This run uses the IHP SG13G2 PDK with a modified .lib file. The gates' delay, capacitance and power values were changed, so the results differ from those of the original IHP SG13G2. The other PDK files (.lef, .gds, wire RC) are unchanged.

===== src/rtl/mem_arbiter.sv =====
// Two-requester RAM arbiter: one instruction-cache port and one data-cache
// port share a single RAM.
// Data requests normally win. After STARVE_MAX back-to-back data grants with
// an instruction request waiting, the instruction port gets the RAM.
module mem_arbiter #(
    parameter int unsigned STARVE_MAX = 3,
    parameter int unsigned CPUID      = 0
) (
    input  logic        CLK,
    input  logic        nRST,
    // instruction cache side
    input  logic        iREN,
    input  logic [31:0] iaddr,
    output logic        iwait,
    output logic [31:0] iload,
    // data cache side
    input  logic        dREN,
    input  logic        dWEN,
    input  logic [31:0] daddr,
    input  logic [31:0] dstore,
    output logic        dwait,
    output logic [31:0] dload,
    // RAM side
    output logic        ramREN,
    output logic        ramWEN,
    output logic [31:0] ramaddr,
    output logic [31:0] ramstore,
    input  logic [31:0] ramload,
    input  logic [1:0]  ramstate,
    // status
    output logic        memerr,
    output logic [2:0]  starve_cnt,
    output logic [31:0] grant_id
);

    localparam logic [1:0] RAM_ACCESS = 2'd2;
    localparam logic [1:0] RAM_ERROR  = 2'd3;
    localparam logic [2:0] CNT_MAX    = 3'(STARVE_MAX);

    typedef enum logic [1:0] {
        IDLE,
        IGRANT,
        DGRANT
    } state_t;

    state_t state, next_state;
    logic   d_req;
    logic   i_done;
    logic   d_done;

    assign d_req    = dREN | dWEN;
    assign grant_id = 32'(CPUID);

    // State register; reset abandons any access in flight.
    always_ff @(posedge CLK or negedge nRST) begin
        if (!nRST) begin
            state <= IDLE;
        end else begin
            state <= next_state;
        end
    end

    // Count of consecutive data grants completed while the instruction port waits.
    always_ff @(posedge CLK or negedge nRST) begin
        if (!nRST) begin
            starve_cnt <= 3'd0;
        end else if (d_done) begin
            if (!iREN) begin
                starve_cnt <= 3'd0;
            end else if (starve_cnt != CNT_MAX) begin
                starve_cnt <= starve_cnt + 3'd1;
            end
        end else if (i_done) begin
            starve_cnt <= 3'd0;
        end
    end

    // Next-state selection plus all RAM strobes, wait and load outputs.
    always_comb begin
        next_state = state;
        iwait      = iREN;
        dwait      = d_req;
        iload      = 32'd0;
        dload      = 32'd0;
        ramREN     = 1'b0;
        ramWEN     = 1'b0;
        ramaddr    = 32'd0;
        ramstore   = 32'd0;
        memerr     = 1'b0;
        i_done     = 1'b0;
        d_done     = 1'b0;

        unique case (state)
            IDLE: begin
                if (d_req && !(iREN && (starve_cnt == CNT_MAX))) begin
                    next_state = DGRANT;
                end else if (iREN) begin
                    next_state = IGRANT;
                end
            end

            IGRANT: begin
                if (!iREN) begin
                    next_state = IDLE;
                end else begin
                    ramREN  = 1'b1;
                    ramaddr = iaddr;
                    if (ramstate == RAM_ACCESS || ramstate == RAM_ERROR) begin
                        iwait      = 1'b0;
                        iload      = ramload;
                        memerr     = (ramstate == RAM_ERROR);
                        i_done     = 1'b1;
                        next_state = IDLE;
                    end
                end
            end

            DGRANT: begin
                if (!d_req) begin
                    next_state = IDLE;
                end else begin
                    ramWEN   = dWEN;
                    ramREN   = dREN & ~dWEN;
                    ramaddr  = daddr;
                    ramstore = dstore;
                    if (ramstate == RAM_ACCESS || ramstate == RAM_ERROR) begin
                        dwait      = 1'b0;
                        dload      = dREN ? ramload : 32'd0;
                        memerr     = (ramstate == RAM_ERROR);
                        d_done     = 1'b1;
                        next_state = IDLE;
                    end
                end
            end

            default: begin
                next_state = IDLE;
            end
        endcase
    end

endmodule


===== config.mk =====
export PLATFORM = ihp-sg13g2
export DESIGN_NAME = mem_arbiter
export DESIGN_NICKNAME = d
export VERILOG_FILES = /design/src/rtl/mem_arbiter.sv
export SDC_FILE = /design/constraint.sdc
export NUM_CORES = 1
export LEC_CHECK = 0
export ABC_CLOCK_PERIOD_IN_PS = 800
export BUFFER_PORTS_ARGS = -buffer_cell sg13g2_buf_4
export CORE_AREA = 20 20 113 116
export CTS_BUF_LIST = sg13g2_buf_8 sg13g2_buf_16
export DETAILED_ROUTE_END_ITERATION = 8
export DIE_AREA = 0 0 133 136
export LIB_FILES = /design/modified/sg13g2_stdcell_typ_1p20V_25C.lib
export PLACE_DENSITY = 0.87
export SLEW_MARGIN = 5
export SYNTH_ARGS = -nofsm -noshare
export SYNTH_HDL_FRONTEND = slang
export SYNTH_SLANG_ARGS = --single-unit

===== constraint.sdc =====
create_clock -name CLK -period 0.8 [get_ports CLK]
set_input_delay 0.08 -clock CLK [delete_from_list [all_inputs] [get_ports CLK]]
set_output_delay 0.08 -clock CLK [all_outputs]
set_load 0.05 [all_outputs]

===== ihp-sg13g2_excerpts/config.mk =====
# Some lines of ihp-sg13g2/config.mk
# A value set with ?= is a default, which the design's own settings replace.
export DONT_USE_CELLS += \
sg13g2_lgcp_1 \
sg13g2_sighold \
sg13g2_slgcp_1 \
sg13g2_dfrbp_2
export IO_PLACER_V ?= Metal2
export IO_PLACER_H ?= Metal3
export CORE_MARGIN ?= 17.5
export PLACE_DENSITY ?= 0.65
export MIN_ROUTING_LAYER    ?= Metal2
export MAX_ROUTING_LAYER    ?= Metal5

===== ihp-sg13g2_excerpts/tech.lef =====
# Some lines of ihp-sg13g2/lef/sg13g2_tech.lef
LAYER Metal2
  TYPE ROUTING ;
  DIRECTION VERTICAL ;
  PITCH 0.48 ;
  WIDTH 0.20 ;
END Metal2
LAYER Metal3
  TYPE ROUTING ;
  DIRECTION HORIZONTAL ;
  PITCH 0.42 ;
  WIDTH 0.20 ;
END Metal3
LAYER Metal4
  TYPE ROUTING ;
  DIRECTION VERTICAL ;
  PITCH 0.48 ;
  WIDTH 0.20 ;
END Metal4
LAYER Metal5
  TYPE ROUTING ;
  DIRECTION HORIZONTAL ;
  PITCH 0.42 ;
  WIDTH 0.20 ;
END Metal5
# Some lines of ihp-sg13g2/lef/sg13g2_stdcell.lef
SITE CoreSite
  CLASS CORE ;
  SIZE 0.48 BY 3.78 ;
END CoreSite

===== ihp-sg13g2_excerpts/setRC.tcl =====
# Some lines of ihp-sg13g2/setRC.tcl
# Resistance in kohm and capacitance in pF, per um of wire. Final timing uses extracted values instead.
set_layer_rc -layer Metal2 -resistance 2.53519E-03 -capacitance 1.69121E-04
set_layer_rc -layer Metal3 -resistance 1.54329E-03 -capacitance 1.82832E-04
set_layer_rc -layer Metal4 -resistance 6.31424E-04 -capacitance 1.66454E-04
set_layer_rc -layer Metal5 -resistance 6.84051E-04 -capacitance 8.57431E-05
set_wire_rc -signal -resistance 2.07259E-03 -capacitance 1.73072E-04
set_wire_rc -clock -resistance 2.48603E-03 -capacitance 1.44812E-04

===== ihp-sg13g2_excerpts/modified/cells.lib =====
/* Modified .lib (not the original IHP SG13G2 values) */
/* An excerpt, not the whole library; the values are the modified ones that the flow read. It holds,
   for a selection of cell families, the type with the most instances after synthesis (run 1). It
   also covers part of the worst setup path after synthesis (run 1). Delay tables are given for some
   arcs of that path, cut to the rows and columns near its slews and loads. The other tables are
   samples, cut to their first index points. Other cells, attributes and tables are omitted. */
/* /design/modified/sg13g2_stdcell_typ_1p20V_25C.lib (modified) */
library (sg13g2_stdcell_typ_1p20V_25C) {
  delay_model : table_lookup;
  capacitive_load_unit (1,pf);
  leakage_power_unit : "1pW";
  time_unit : "1ns";
  voltage_unit : "1V";
  nom_voltage : 1.2;
  power_lut_template (POWER_7x7ds1) {
    variable_1 : input_transition_time;
    variable_2 : total_output_net_capacitance;
  }
  lu_table_template (TIMING_DELAY_7x7ds1) {
    variable_1 : input_net_transition;
    variable_2 : total_output_net_capacitance;
  }
  cell (sg13g2_a22oi_1) {
    area : 10.8486;
    cell_leakage_power : 120.813;
    pin (Y) {
      direction : "output";
      function : "!((A1*A2)+(B1*B2))";
      timing () {
        related_pin : "A1";
        timing_sense : negative_unate;
        timing_type : combinational;
        cell_rise (TIMING_DELAY_7x7ds1) {
          index_1 ("0.0186, 0.0966");
          index_2 ("0.001, 0.0234");
          values ( \
            "0.0535345, 0.183694", \
            "0.0812077, 0.216667" \
          );
        }
      }
      internal_power () {
        related_pin : "B2";
        rise_power (POWER_7x7ds1) {
          index_1 ("0.0186, 0.0966, 0.174");
          index_2 ("0.001, 0.0234");
          values ( \
            "0.00380291, 0.00416201", \
            "0.00341375, 0.00382971", \
            "0.00349076, 0.00380118" \
          );
        }
      }
    }
    pin (A1) {
      direction : "input";
      capacitance : 0.00310361;
    }
    pin (A2) {
      direction : "input";
      capacitance : 0.00309569;
    }
    pin (B1) {
      direction : "input";
      capacitance : 0.00303787;
    }
    pin (B2) {
      direction : "input";
      capacitance : 0.00301539;
    }
  }
  cell (sg13g2_and2_1) {
    area : 9.072;
    cell_leakage_power : 123.849;
    pin (X) {
      direction : "output";
      function : "(A*B)";
      timing () {
        related_pin : "B";
        timing_sense : positive_unate;
        timing_type : combinational;
        cell_fall (TIMING_DELAY_7x7ds1) {
          index_1 ("0.0186, 0.0966");
          index_2 ("0.001, 0.0234");
          values ( \
            "0.0436258, 0.0837552", \
            "0.0691298, 0.110062" \
          );
        }
      }
      internal_power () {
        related_pin : "B";
        rise_power (POWER_7x7ds1) {
          index_1 ("0.0186, 0.0966");
          index_2 ("0.001, 0.0234");
          values ( \
            "0.0108864, 0.0114471", \
            "0.0105429, 0.0110449" \
          );
        }
      }
    }
    pin (A) {
      direction : "input";
      capacitance : 0.00343246;
    }
    pin (B) {
      direction : "input";
      capacitance : 0.00342376;
    }
  }
  cell (sg13g2_buf_1) {
    area : 7.2576;
    cell_leakage_power : 110.317;
    pin (X) {
      direction : "output";
      function : "A";
      internal_power () {
        related_pin : "A";
        rise_power (POWER_7x7ds1) {
          index_1 ("0.0186, 0.0966");
          index_2 ("0.001, 0.0234, 0.039");
          values ( \
            "0.0105717, 0.0113302, 0.0113107", \
            "0.0100696, 0.0106914, 0.0108334" \
          );
        }
      }
    }
    pin (A) {
      direction : "input";
      capacitance : 0.00255763;
    }
  }
  cell (sg13g2_buf_2) {
    area : 9.072;
    pin (X) {
      direction : "output";
      function : "A";
      timing () {
        related_pin : "A";
        timing_sense : positive_unate;
        timing_type : combinational;
        cell_fall (TIMING_DELAY_7x7ds1) {
          index_1 ("0.0186, 0.0966");
          index_2 ("0.001, 0.0468");
          values ( \
            "0.0354077, 0.0710894", \
            "0.0564506, 0.0928864" \
          );
        }
      }
    }
    pin (A) {
      direction : "input";
      capacitance : 0.00295976;
    }
  }
  cell (sg13g2_dfrbpq_1) {
    area : 48.9888;
    cell_leakage_power : 576.883;
    pin (Q) {
      direction : "output";
      function : "IQ";
      timing () {
        related_pin : "CLK";
        timing_sense : non_unate;
        timing_type : rising_edge;
        cell_fall (TIMING_DELAY_7x7ds1) {
          index_1 ("0.0186, 0.0966");
          index_2 ("0.001, 0.0234, 0.039");
          values ( \
            "0.101828, 0.138018, 0.160862", \
            "0.12665, 0.162923, 0.185858" \
          );
        }
      }
    }
    pin (CLK) {
      direction : "input";
      capacitance : 0.00379446;
    }
    pin (D) {
      direction : "input";
      capacitance : 0.00194488;
    }
    pin (RESET_B) {
      direction : "input";
      capacitance : 0.00696872;
    }
    ff (IQ,IQN) {
      clear : "RESET_B'";
      clocked_on : "CLK";
      next_state : "D";
    }
  }
  cell (sg13g2_inv_1) {
    area : 5.4432;
    cell_leakage_power : 82.5342;
    pin (Y) {
      direction : "output";
      function : "!(A)";
      timing () {
        related_pin : "A";
        timing_sense : negative_unate;
        timing_type : combinational;
        cell_rise (TIMING_DELAY_7x7ds1) {
          index_1 ("0.0186, 0.0966");
          index_2 ("0.001, 0.0234");
          values ( \
            "0.0131614, 0.054334", \
            "0.0254934, 0.0815226" \
          );
        }
      }
    }
    pin (A) {
      direction : "input";
      capacitance : 0.00372769;
    }
  }
  cell (sg13g2_mux2_1) {
    area : 18.144;
    cell_leakage_power : 312.851;
    pin (X) {
      direction : "output";
      function : "(!S*A0)+(S*A1)";
      timing () {
        related_pin : "A0";
        timing_sense : positive_unate;
        timing_type : combinational;
        cell_rise (TIMING_DELAY_7x7ds1) {
          index_1 ("0.0186, 0.0966");
          index_2 ("0.001, 0.0234, 0.039");
          values ( \
            "0.0528785, 0.100146, 0.129856", \
            "0.0766482, 0.124138, 0.153913" \
          );
        }
      }
    }
    pin (A0) {
      direction : "input";
      capacitance : 0.00344788;
    }
    pin (A1) {
      direction : "input";
      capacitance : 0.00357692;
    }
    pin (S) {
      direction : "input";
      capacitance : 0.00626238;
    }
  }
  cell (sg13g2_nand2b_1) {
    area : 9.072;
    cell_leakage_power : 111.898;
    pin (Y) {
      direction : "output";
      function : "!(!A_N*B)";
      timing () {
        related_pin : "A_N";
        timing_sense : positive_unate;
        timing_type : combinational;
        cell_fall (TIMING_DELAY_7x7ds1) {
          index_1 ("0.0186, 0.0966");
          index_2 ("0.039, 0.0648");
          values ( \
            "0.233903, 0.344967", \
            "0.268506, 0.379697" \
          );
        }
      }
    }
    pin (A_N) {
      direction : "input";
      capacitance : 0.00224218;
    }
    pin (B) {
      direction : "input";
      capacitance : 0.00302537;
    }
  }
  cell (sg13g2_nor2b_1) {
    area : 9.072;
    cell_leakage_power : 216.228;
    pin (Y) {
      direction : "output";
      function : "!(A+!B_N)";
      timing () {
        related_pin : "B_N";
        timing_sense : positive_unate;
        timing_type : combinational;
        cell_fall (TIMING_DELAY_7x7ds1) {
          index_1 ("0.0186, 0.0966");
          index_2 ("0.001, 0.0234");
          values ( \
            "0.0347679, 0.0666222", \
            "0.054471, 0.087022" \
          );
        }
      }
    }
    pin (A) {
      direction : "input";
      capacitance : 0.00400517;
    }
    pin (B_N) {
      direction : "input";
      capacitance : 0.00310432;
    }
  }
  cell (sg13g2_or2_1) {
    area : 9.072;
    cell_leakage_power : 198.768;
    pin (X) {
      direction : "output";
      function : "(A+B)";
      timing () {
        related_pin : "A";
        timing_sense : positive_unate;
        timing_type : combinational;
        cell_rise (TIMING_DELAY_7x7ds1) {
          index_1 ("0.0186, 0.0966, 0.174");
          index_2 ("0.001, 0.0234, 0.039");
          values ( \
            "0.0360747, 0.0782982, 0.106095", \
            "0.0598595, 0.102418, 0.130249", \
            "0.0751981, 0.118313, 0.146118" \
          );
        }
      }
    }
    pin (A) {
      direction : "input";
      capacitance : 0.00325875;
    }
    pin (B) {
      direction : "input";
      capacitance : 0.0030322;
    }
  }
  cell (sg13g2_tielo) {
    area : 7.2576;
    cell_leakage_power : 60.7404;
    pin (L_LO) {
      direction : "output";
      function : "0";
    }
  }
}

The following results are with the modified .lib, not the original.
# Word level (Yosys, flattened, before mapping)
# Index checks and enable logic that the tools add are counted.
# word_totals
register_bits,5
input_bits,135
out_inout_bits,168
wordCells,62
# classes
add_sub_neg,1
eq_ne,8
mux,41
bitwise,3
n_reduce_logical,7
# ops
operator,n
32-bit two-way mux,11
32-bit case mux with 2 select lines,1
1-bit two-way mux,17
3-bit two-way mux,4
2-bit two-way mux,5
"2-bit equality test, second input constant",3
"3-bit by 2-bit inequality test with 1-bit output, second input constant",2
2-bit case mux with 3 select lines,1
1-bit case mux with 2 select lines,2
"3-bit by 1-bit adder with 3-bit output, second input constant",1
"3-bit by 2-bit equality test with 1-bit output, second input constant",1
"3-bit inequality test, second input constant",1
"2-bit by 1-bit equality test with 1-bit output, second input constant",1
1-bit logical AND,2
2-bit logical NOT,1
2-bit AND reduction,1
2-bit nonzero test,1
1-bit AND,1
1-bit logical NOT,1
1-bit logical OR,1
1-bit NOT,1
1-bit OR,1

# Depth between registers and ports, before layout
# Gate-level depths: netlist (run 1).
# depth
ltp_word,7
mapped_depth,6

# Least setup slack after synthesis (run 1)
# Ideal clock, no wire load.
# synth_timing
kind,register to output
from,reg state[0]
to,out ramREN
arrival_time_ps,624
required_time_ps,720
setup_slack_ps,96
path_stages_with_launch,6
path_buffers,2
cell_sequence,dfrbpq_1 -> nor2b_1 -> and2_1 -> buf_2 -> buf_2 -> nand2b_1
# synth_via
elab_chain_len,2
word_cells_on_any_way,3
cone_classes,eq/ne: 2; mux: 1
# synth_lines
item,line,rtl
from (decl),46,"state_t state, next_state;"
from (signal assigned),59,state <= next_state;
2-bit equality test or 2-bit by 1-bit equality test with 1-bit output (tied branches),93,unique case (state)
1-bit case mux with 2 select lines *,93,
to (decl),24,"output logic ramREN,"
# Mark *: on every way between the ends. The rest lies on a longest branch, timed or not.

# Worst setup path after layout (run 1)
# layout_timing
from,reg state[1]
to,out ramaddr[24]
# layout_via
elab_chain_len,2
word_cells_on_any_way,3
cone_classes,eq/ne: 2; mux: 1
# layout_lines
item,line,rtl
2-bit equality test or 2-bit by 1-bit equality test with 1-bit output (tied branches),93,
32-bit case mux with 2 select lines *,93,
to (decl),26,"output logic [31:0] ramaddr,"
# Marks and branches as above.

# The excerpt's cells in the synthesized netlist (run 1)
# synth_cell_usage
cell_type,n,area_um2
and2_1,101,916.3
buf_1,35,254.0
inv_1,33,179.6
a22oi_1,32,347.2
buf_2,16,145.2
dfrbpq_1,5,244.9
nand2b_1,5,45.4
nor2b_1,3,27.2
mux2_1,2,36.3
or2_1,2,18.1
tielo,1,7.3
other types (9),19,197.8
all cells,254,2419.2

# Worst setup path after synthesis (run 1), arc by arc
# Ideal clock, no wire load.
# synth_launch
kind,register to output
launch_clk_at_ns,0.0000
# synth_path_arcs
cell_type,pins,edge_in_out,input_slew_ns,load_pF,cell_delay_ns,t_out_ns
dfrbpq_1,CLK->Q,rise->fall,0.0000,0.0196,0.1260,0.1260
nor2b_1,B_N->Y,fall->fall,0.0448,0.0097,0.0538,0.1798
and2_1,B->X,fall->fall,0.0260,0.0029,0.0495,0.2293
buf_2,A->X,fall->fall,0.0150,0.0200,0.0492,0.2785
buf_2,A->X,fall->fall,0.0250,0.0283,0.0585,0.3370
nand2b_1,A_N->Y,fall->fall,0.0321,0.0500,0.2873,0.6242
# synth_capture
arrival_time_ns,0.6242
required_time_ns,0.7200
setup_slack_ns,0.0958

The following results are with the modified .lib, not the original.
==> results of run 1 <==
-- worst max path at each step --
stage	startpoint	to	slack, ns	depth (start not counted)
detailed placement	state[1]$_DFFE_PN0P_	ramstore[6]	0.05	7
floorplan	state[0]$_DFFE_PN0P_	ramREN	0.1	5
global placement	state[1]$_DFFE_PN0P_	ramstore[7]	0.07	7
global route	state[1]$_DFFE_PN0P_	ramaddr[24]	0.00002	8
finish	state[1]$_DFFE_PN0P_	ramaddr[24]	0.05	8
CTS	state[0]$_DFFE_PN0P_	ramaddr[22]	0.006	6
-- tightest hold or removal path, stage by stage --
cell and delay (ns):
buf_4 0.04, inv_1 0.03, nor3_1 0.02
-- layout by cell type, fill, tap and decap left out, types with 2 or more instances in the layout --
cell type,count
a21o_1,2
a21oi_1,5
a22oi_1,32
and2_1,99
and2_2,2
and3_1,3
buf_1,16
buf_2,12
buf_4,272
buf_8,7
dfrbpq_1,4
inv_1,34
mux2_1,2
nand2b_1,5
nand3b_1,2
nor2_1,3
nor2b_1,2
nor2b_2,2
or2_1,2
tielo,32
-- routing by layer --
metal   routed length (µm)  global-route usage  up-vias
Metal2               10160              0.3402     1209
Metal5                  17                   0        -
Metal4                 162                   0        2
Metal3                6794              0.1705       32
Metal1                   -                   -     1310
-- through the flow --
| stage | hold slack (ns) | util | total power, W | setup slack (ns) |
|---|---|---|---|---|
| finish | 0.1257 | 0.7852 | 0.007285 | 0.04756 |
| global placement | 0.1825 | 0.7718 | 0.006494 | 0.07491 |
| floorplan | 0.1417 | - | 0.003587 | 0.09575 |
| detailed placement | 0.1821 | 0.7718 | 0.006566 | 0.04631 |
| global route | 0.1347 | 0.7852 | 0.007510 | 0.00001765 |
| CTS | 0.1246 | 0.7822 | 0.007228 | 0.005645 |
-- cell families after synthesis --
group,Yosys count,share of synthesized area
AND/OR/NAND/NOR,123,0.4688
multiplexers,2,0.01500
AO/OA/AOI/OAI,39,0.1728
buffers and inverters,84,0.2393
flip-flops,5,0.1013
other,1,0.003000
-- power breakdown --
group / total (W) / switching, W / internal, W
Clock: 0.000614 / 0.0000987 / 0.000516
Sequential: 0.000567 / 0.0000458 / 0.000521
Combinational: 0.00610 / 0.00288 / 0.00322
-- cell type report --
class | count | area [µm²]
clock buffers | 3 | 70.76
inverters | 33 | 179.6
flip-flops and latches | 5 | 246.8
repair buffers | 304 | 4267
multi-input cells | 164 | 1597
fillers | 384 | 1805
clock inverters | 1 | 5.443
tie cells | 32 | 232.2
-- flip-flops by register name, indices dropped and copies added, names as in the netlist --
register,count
state,2
starve_cnt,3
-- what timing repair did --
action                     CTS  global route
resized for setup            2             9
pin swaps                    0             2
hold endpoints to repair     0             0
setup buffers                1             0
setup endpoints to repair   18            81
==> metrics.txt, run 1 <==
TritonCTS clock tree built; average via count per standard cell 4.710; H-tree depth 1; total non-filler cell area in the finished layout 6599 µm²; number of instances in the placed design 537; pin count of the biggest net entering global routing 9; signed area change from the synthesized netlist to the final layout 172.6%; routability congestion estimate 0.6514; ratio of cells with drive above 1 in the final layout 0.5461; initial antenna violation count 0; most used flip-flop cell after synthesis dfrbpq_1; CTS buffer count 3; number of search-and-repair iterations in the first detailed-routing pass 4; count of boundary I/O pins 303; final count of hold timing violations 0; die outline height 136 µm; Bufs and invs on worst path 5; Max-slew headroom 0.9463; Max-Cap Viols 0; launch instance of the worst register-to-register path starve_cnt[0]$_DFFE_PN0P_; minimum clock period after layout 0.7524 ns; maximum resistive drop on vdd 28.14 mV; core outline area 8404 µm²; slowest cell on the critical path dfrbpq_1; fraction of the yosys area taken by sequential cells 0.1013; leading cell type by number of instances after synthesis and2_1; largest stage delay on the critical path 0.12 ns; Power Dens Cells 1104 nW/µm²; via total after detailed routing 2553; Clock Root Buffer buf_8; Final setup viols 0; portion of synthesized cell area occupied by the leading cell type 0.3788; number of instances on the worst hold path 3; DRC violation count after routing 0; average cell area after synthesis 9.529 µm²; starting density of the core 0.2880; clock tree sinks 5; warnings from Yosys 1; port buffer count 270; outcome completed; Nets 678; endpoint of the worst-slack reg-to-reg timing path starve_cnt[0]$_DFFE_PN0P_; global-route usage over all layers 0.1215; cell taking the most area after synthesis and2_1; Final Instance Count excl. Fillers 542; maximum clock path buffer count 2; global-route wire length before repair 22870 µm; depth of the worst register-to-register path 4; clock-pin slew on the worst setup and hold paths 0.01 ns; Detailed Place HPWL 16170 µm; CP dominant cell by count buf_4; post-synthesis cell area 2420 µm²; most common library cells after synthesis 101 x and2_1, 35 x buf_1, 33 x inv_1, 32 x a22oi_1, 16 x buf_2; gate count after technology mapping 254; kind of launch point of the worst setup path register; Hold Startpoint iREN; number of rows in the core area 24; number of global-route vias before repair 2457; crit path cell chain nor2b_2, and2_2, buf_8, buf_4, buf_4, a22oi_1, inv_1, buf_4; category of the critical setup timing path reg2out; f_max 1329 MHz; setup_tns 0 ns; total wire length after detailed routing 17130 µm; slew at the pin closest to its max-slew limit 0.1348 ns; final worst clock skew 0.0006931 ns; # hold bufs at CTS 0; fin crit share 0.9406; number of distinct library cells after synthesis 20; Die Width 133 µm; DR WL/cell 31.61 µm; R2R Setup Slk 0.14 ns; antenna-violating nets left 0; crit path capture type primary output; leakage power 202.4 nW; global-route congestion overflow total 0; Hold Crit Class in2reg; # diodes 0; RSZ-0062 raised after global routing no; worst path arrival time 0.67 ns; number of DRC markers after the initial detailed-route iteration 113; number of tap instances 0; cell family with most CP delay buffers and inverters; worst-path maximum fanout 8; Synth Register Bits 5; area of placed instances 6486 µm²; clock latency of the later-clocked register in the worst-skew pair 0.07 ns; final max-slew violation count 0; worst hold endpoint state[0]$_DFFE_PN0P_; Required @ worst endpoint 0.72 ns; Total Die Area 18090 µm²; pins over their fanout limit 0; Area contributors post-synth and2_1 38%, a22oi_1 14%, buf_1 11%
(Power assumes the default switching activity.)
==> inputs of run 2 (changes only) <==
Settings changed: ABC_AREA from default to 1, CORE_AREA 20 20 113 116 to 20 20 115 118, DIE_AREA 0 0 133 136 to 0 0 135 138, PLACE_DENSITY 0.87 to 0.86.
The following results are with the modified .lib, not the original.
==> run 2 against run 1 <==
Compared with the run above: via count grew 0.35%; routed wire length shrank 1.0%; synthesized cell count grew 20%; clock skew is essentially flat; critical path type unchanged; critical endpoint is now ramaddr[8]; largest cell class unchanged.
==> metrics.txt, run 2 <==
outcome completed; routability congestion estimate 0.6641; Max-Cap Viols 0; Max-slew headroom 0.9480; Power Dens Cells 1149 nW/µm²; Required @ worst endpoint 0.72 ns; pin count of the biggest net entering global routing 9; setup_tns 0 ns; most frequent standard cell in the layout excluding fill and tap cells buf_4; Final Instance Count excl. Fillers 596; minimum clock period after layout 0.7645 ns; Metal3 Routed Length 9031 µm; worst-path maximum fanout 8; worst path arrival time 0.68 ns; number of instances in the placed design 587; ratio of cells with drive above 1 in the final layout 0.4983; number of search-and-repair iterations in the first detailed-routing pass 4; total non-filler cell area in the finished layout 6722 µm²; DRC violation count after routing 0; most common library cells after synthesis 80 x nor2_1, 78 x inv_1, 44 x buf_1, 35 x nor2b_1, 32 x a22oi_1; depth of the worst register-to-register path 9; global-route usage over all layers 0.1176; # diodes 0; maximum clock path buffer count 2; number of distinct library cells after synthesis 16; # hold bufs at CTS 0; initial antenna violation count 0; DR WL/cell 28.44 µm; pins over their fanout limit 0; Nets 732; number of DRC markers after the initial detailed-route iteration 123; average via count per standard cell 4.299; xor/xnor share of the synthesized area 0.01146; starting density of the core 0.2837; count of boundary I/O pins 303; antenna-violating nets left 0; clock tree sinks 5; total wire length after detailed routing 16950 µm; crit path capture type primary output; global-route wire length before repair 22990 µm; number of global-route vias before repair 2561; capturing element of the worst setup path ramaddr[8]; Clock Root Buffer buf_8; H-tree depth 1; Synth Register Bits 5; WL Metal4 147 µm; Total Die Area 18630 µm²; Final setup viols 0; fraction of the yosys area taken by sequential cells 0.09668; mux contribution to synthesized area 0; signed area change from the synthesized netlist to the final layout 165.2%; gate count after technology mapping 304; slew at the pin closest to its max-slew limit 0.1303 ns; most used flip-flop cell after synthesis dfrbpq_1; category of the critical setup timing path reg2out; endpoint of the worst-slack reg-to-reg timing path starve_cnt[0]$_DFFE_PN0P_; average cell area after synthesis 8.338 µm²; sequential cell area 248.6 µm²; port buffer count 270; utilization of the core after routing 0.7523; via total after detailed routing 2562; CTS buffer count 3; largest family of logic cells by synthesized area simple AND/OR/NAND/NOR gates; maximum resistive drop on vdd 15.33 mV; area of placed instances 6584 µm²; die outline height 138 µm; Die Width 135 µm; number of tap instances 0; leading cell type by number of instances after synthesis nor2_1; RSZ-0062 raised after global routing no; cell taking the most area after synthesis nor2_1; Detailed Place HPWL 16000 µm; Critical Path Start state[1]$_DFFE_PN0P_; synthesized-area fraction occupied by ao, oa, aoi and oai cells 0.1513; clock-pin slew on the worst setup and hold paths 0.01 ns; R2R Setup Slk 0.15 ns; largest registers in the final layout starve_cnt: 3 flops, state: 2 flops; final max-slew violation count 0; post-synthesis cell area 2535 µm²; fill cell instance count of the final layout 428; clock latency of the later-clocked register in the worst-skew pair 0.07 ns; launch instance of the worst register-to-register path state[0]$_DFFE_PN0P_; leakage power 233.0 nW; max reg flops 3; kind of launch point of the worst setup path register; number of rows in the core area 25; Metal2 WL 7773 µm; warnings from Yosys 1; Hold Crit Class in2async; post-layout total power 0.007726 W; TritonCTS clock tree built; commonest cells after routing, fill and taps aside 272 x buf_4, 80 x nor2_1, 79 x inv_1; portion of synthesized cell area occupied by the leading cell type 0.2292; Area contributors post-synth nor2_1 23%, inv_1 17%, a22oi_1 14%; f_max 1308 MHz; global-route congestion overflow total 0; register bank with the most flops starve_cnt; final worst clock skew 0.0004151 ns; core outline area 8936 µm²; multi-input combinational cell area 1497 µm²; final count of hold timing violations 0; fin crit share 0.9556; basic-gate share of the synthesized area counting and, or, nand and nor cells 0.4275
-- run 2: cell count changes after synthesis, moves of 3 or more --
cell / before / now
buf_2: 16 / 3
nor2_2: 0 / 3
nor3_1: 1 / 10
buf_1: 35 / 44
and2_1: 101 / 0
nor2b_1: 3 / 35
inv_1: 33 / 78
nand2b_1: 5 / 0
nor2_1: 3 / 80
and3_1: 3 / 0
-- run 2: area by class of cell --
class / count / share of cell area
Clock buffer: 3 / 0.01053
Clock inverter: 1 / 0.0008097
Inverter: 80 / 0.06532
Multi-Input combinational cell: 171 / 0.2227
Sequential cell: 5 / 0.03698
Tie cell: 32 / 0.03455
Timing Repair Buffer: 304 / 0.6292
-- run 2: power breakdown --
group | total (W) | switching [W] | internal, W
registers | 0.000700 | 0.000111 | 0.000589
clock network | 0.000617 | 0.000101 | 0.000516
logic | 0.00641 | 0.00323 | 0.00318
total | 0.00773 | 0.00344 | 0.00429
-- run 2: what timing repair did --
item / 4_1_cts / 5_1_grt
pin swaps: 0 / 4
setup buffers: 0 / 5
resized for setup: 2 / 10
setup endpoints to repair: 8 / 99
-- run 2: cells by family (layout without fill, tap and decap cells) --
family	after synthesis	in the layout
other	1	32
xor gates and xnor gates	2	2
AOI/OAI and AO/OA	36	36
DFF	5	5
buffers and inverters	127	388
and+or+nand+nor	133	133
-- run 2: metal layers --
layer | up-vias | part of all wire | GRT usage
Metal1 | 1431 | - | -
Metal3 | 29 | 0.53 | 0.2099
Metal4 | 0 | 0.0087 | 0
Metal2 | 1102 | 0.46 | 0.2652
Metal5 | - | 0 | 0
-- run 2: stage by stage --
stage | hold slack (ns) | worst slack (ns)
after CTS | 0.1358 | 0.001384
after floorplan | 0.1440 | 0.05156
after detailed placement | 0.2062 | 0.05188
final | 0.1381 | 0.03551
after global placement | 0.2061 | 0.09464
after global routing | 0.1392 | 0.0007692
-- run 2: how the worst min path moves through the flow --
stage | startpoint | end | slack (ns) | cells after the start
after global placement | nRST | starve_cnt[1]$_DFFE_PN0P_ | 0.21 | 1
after global routing | nRST | starve_cnt[2]$_DFFE_PN0P_ | 0.14 | 1
after floorplan | nRST | starve_cnt[0]$_DFFE_PN0P_ | 0.14 | 0
final | nRST | starve_cnt[2]$_DFFE_PN0P_ | 0.14 | 1
after detailed placement | nRST | starve_cnt[2]$_DFFE_PN0P_ | 0.21 | 1
after CTS | nRST | starve_cnt[2]$_DFFE_PN0P_ | 0.14 | 1
-- run 2: worst max-delay path, cell delays in order (launching register included) --
cell and delay, ns:
dfrbpq_2 0.13, inv_1 0.04, nor2_1 0.04, inv_1 0.05
nor2_2 0.05, buf_8 0.05, buf_1 0.07, a22oi_1 0.08
inv_1 0.04, buf_4 0.07
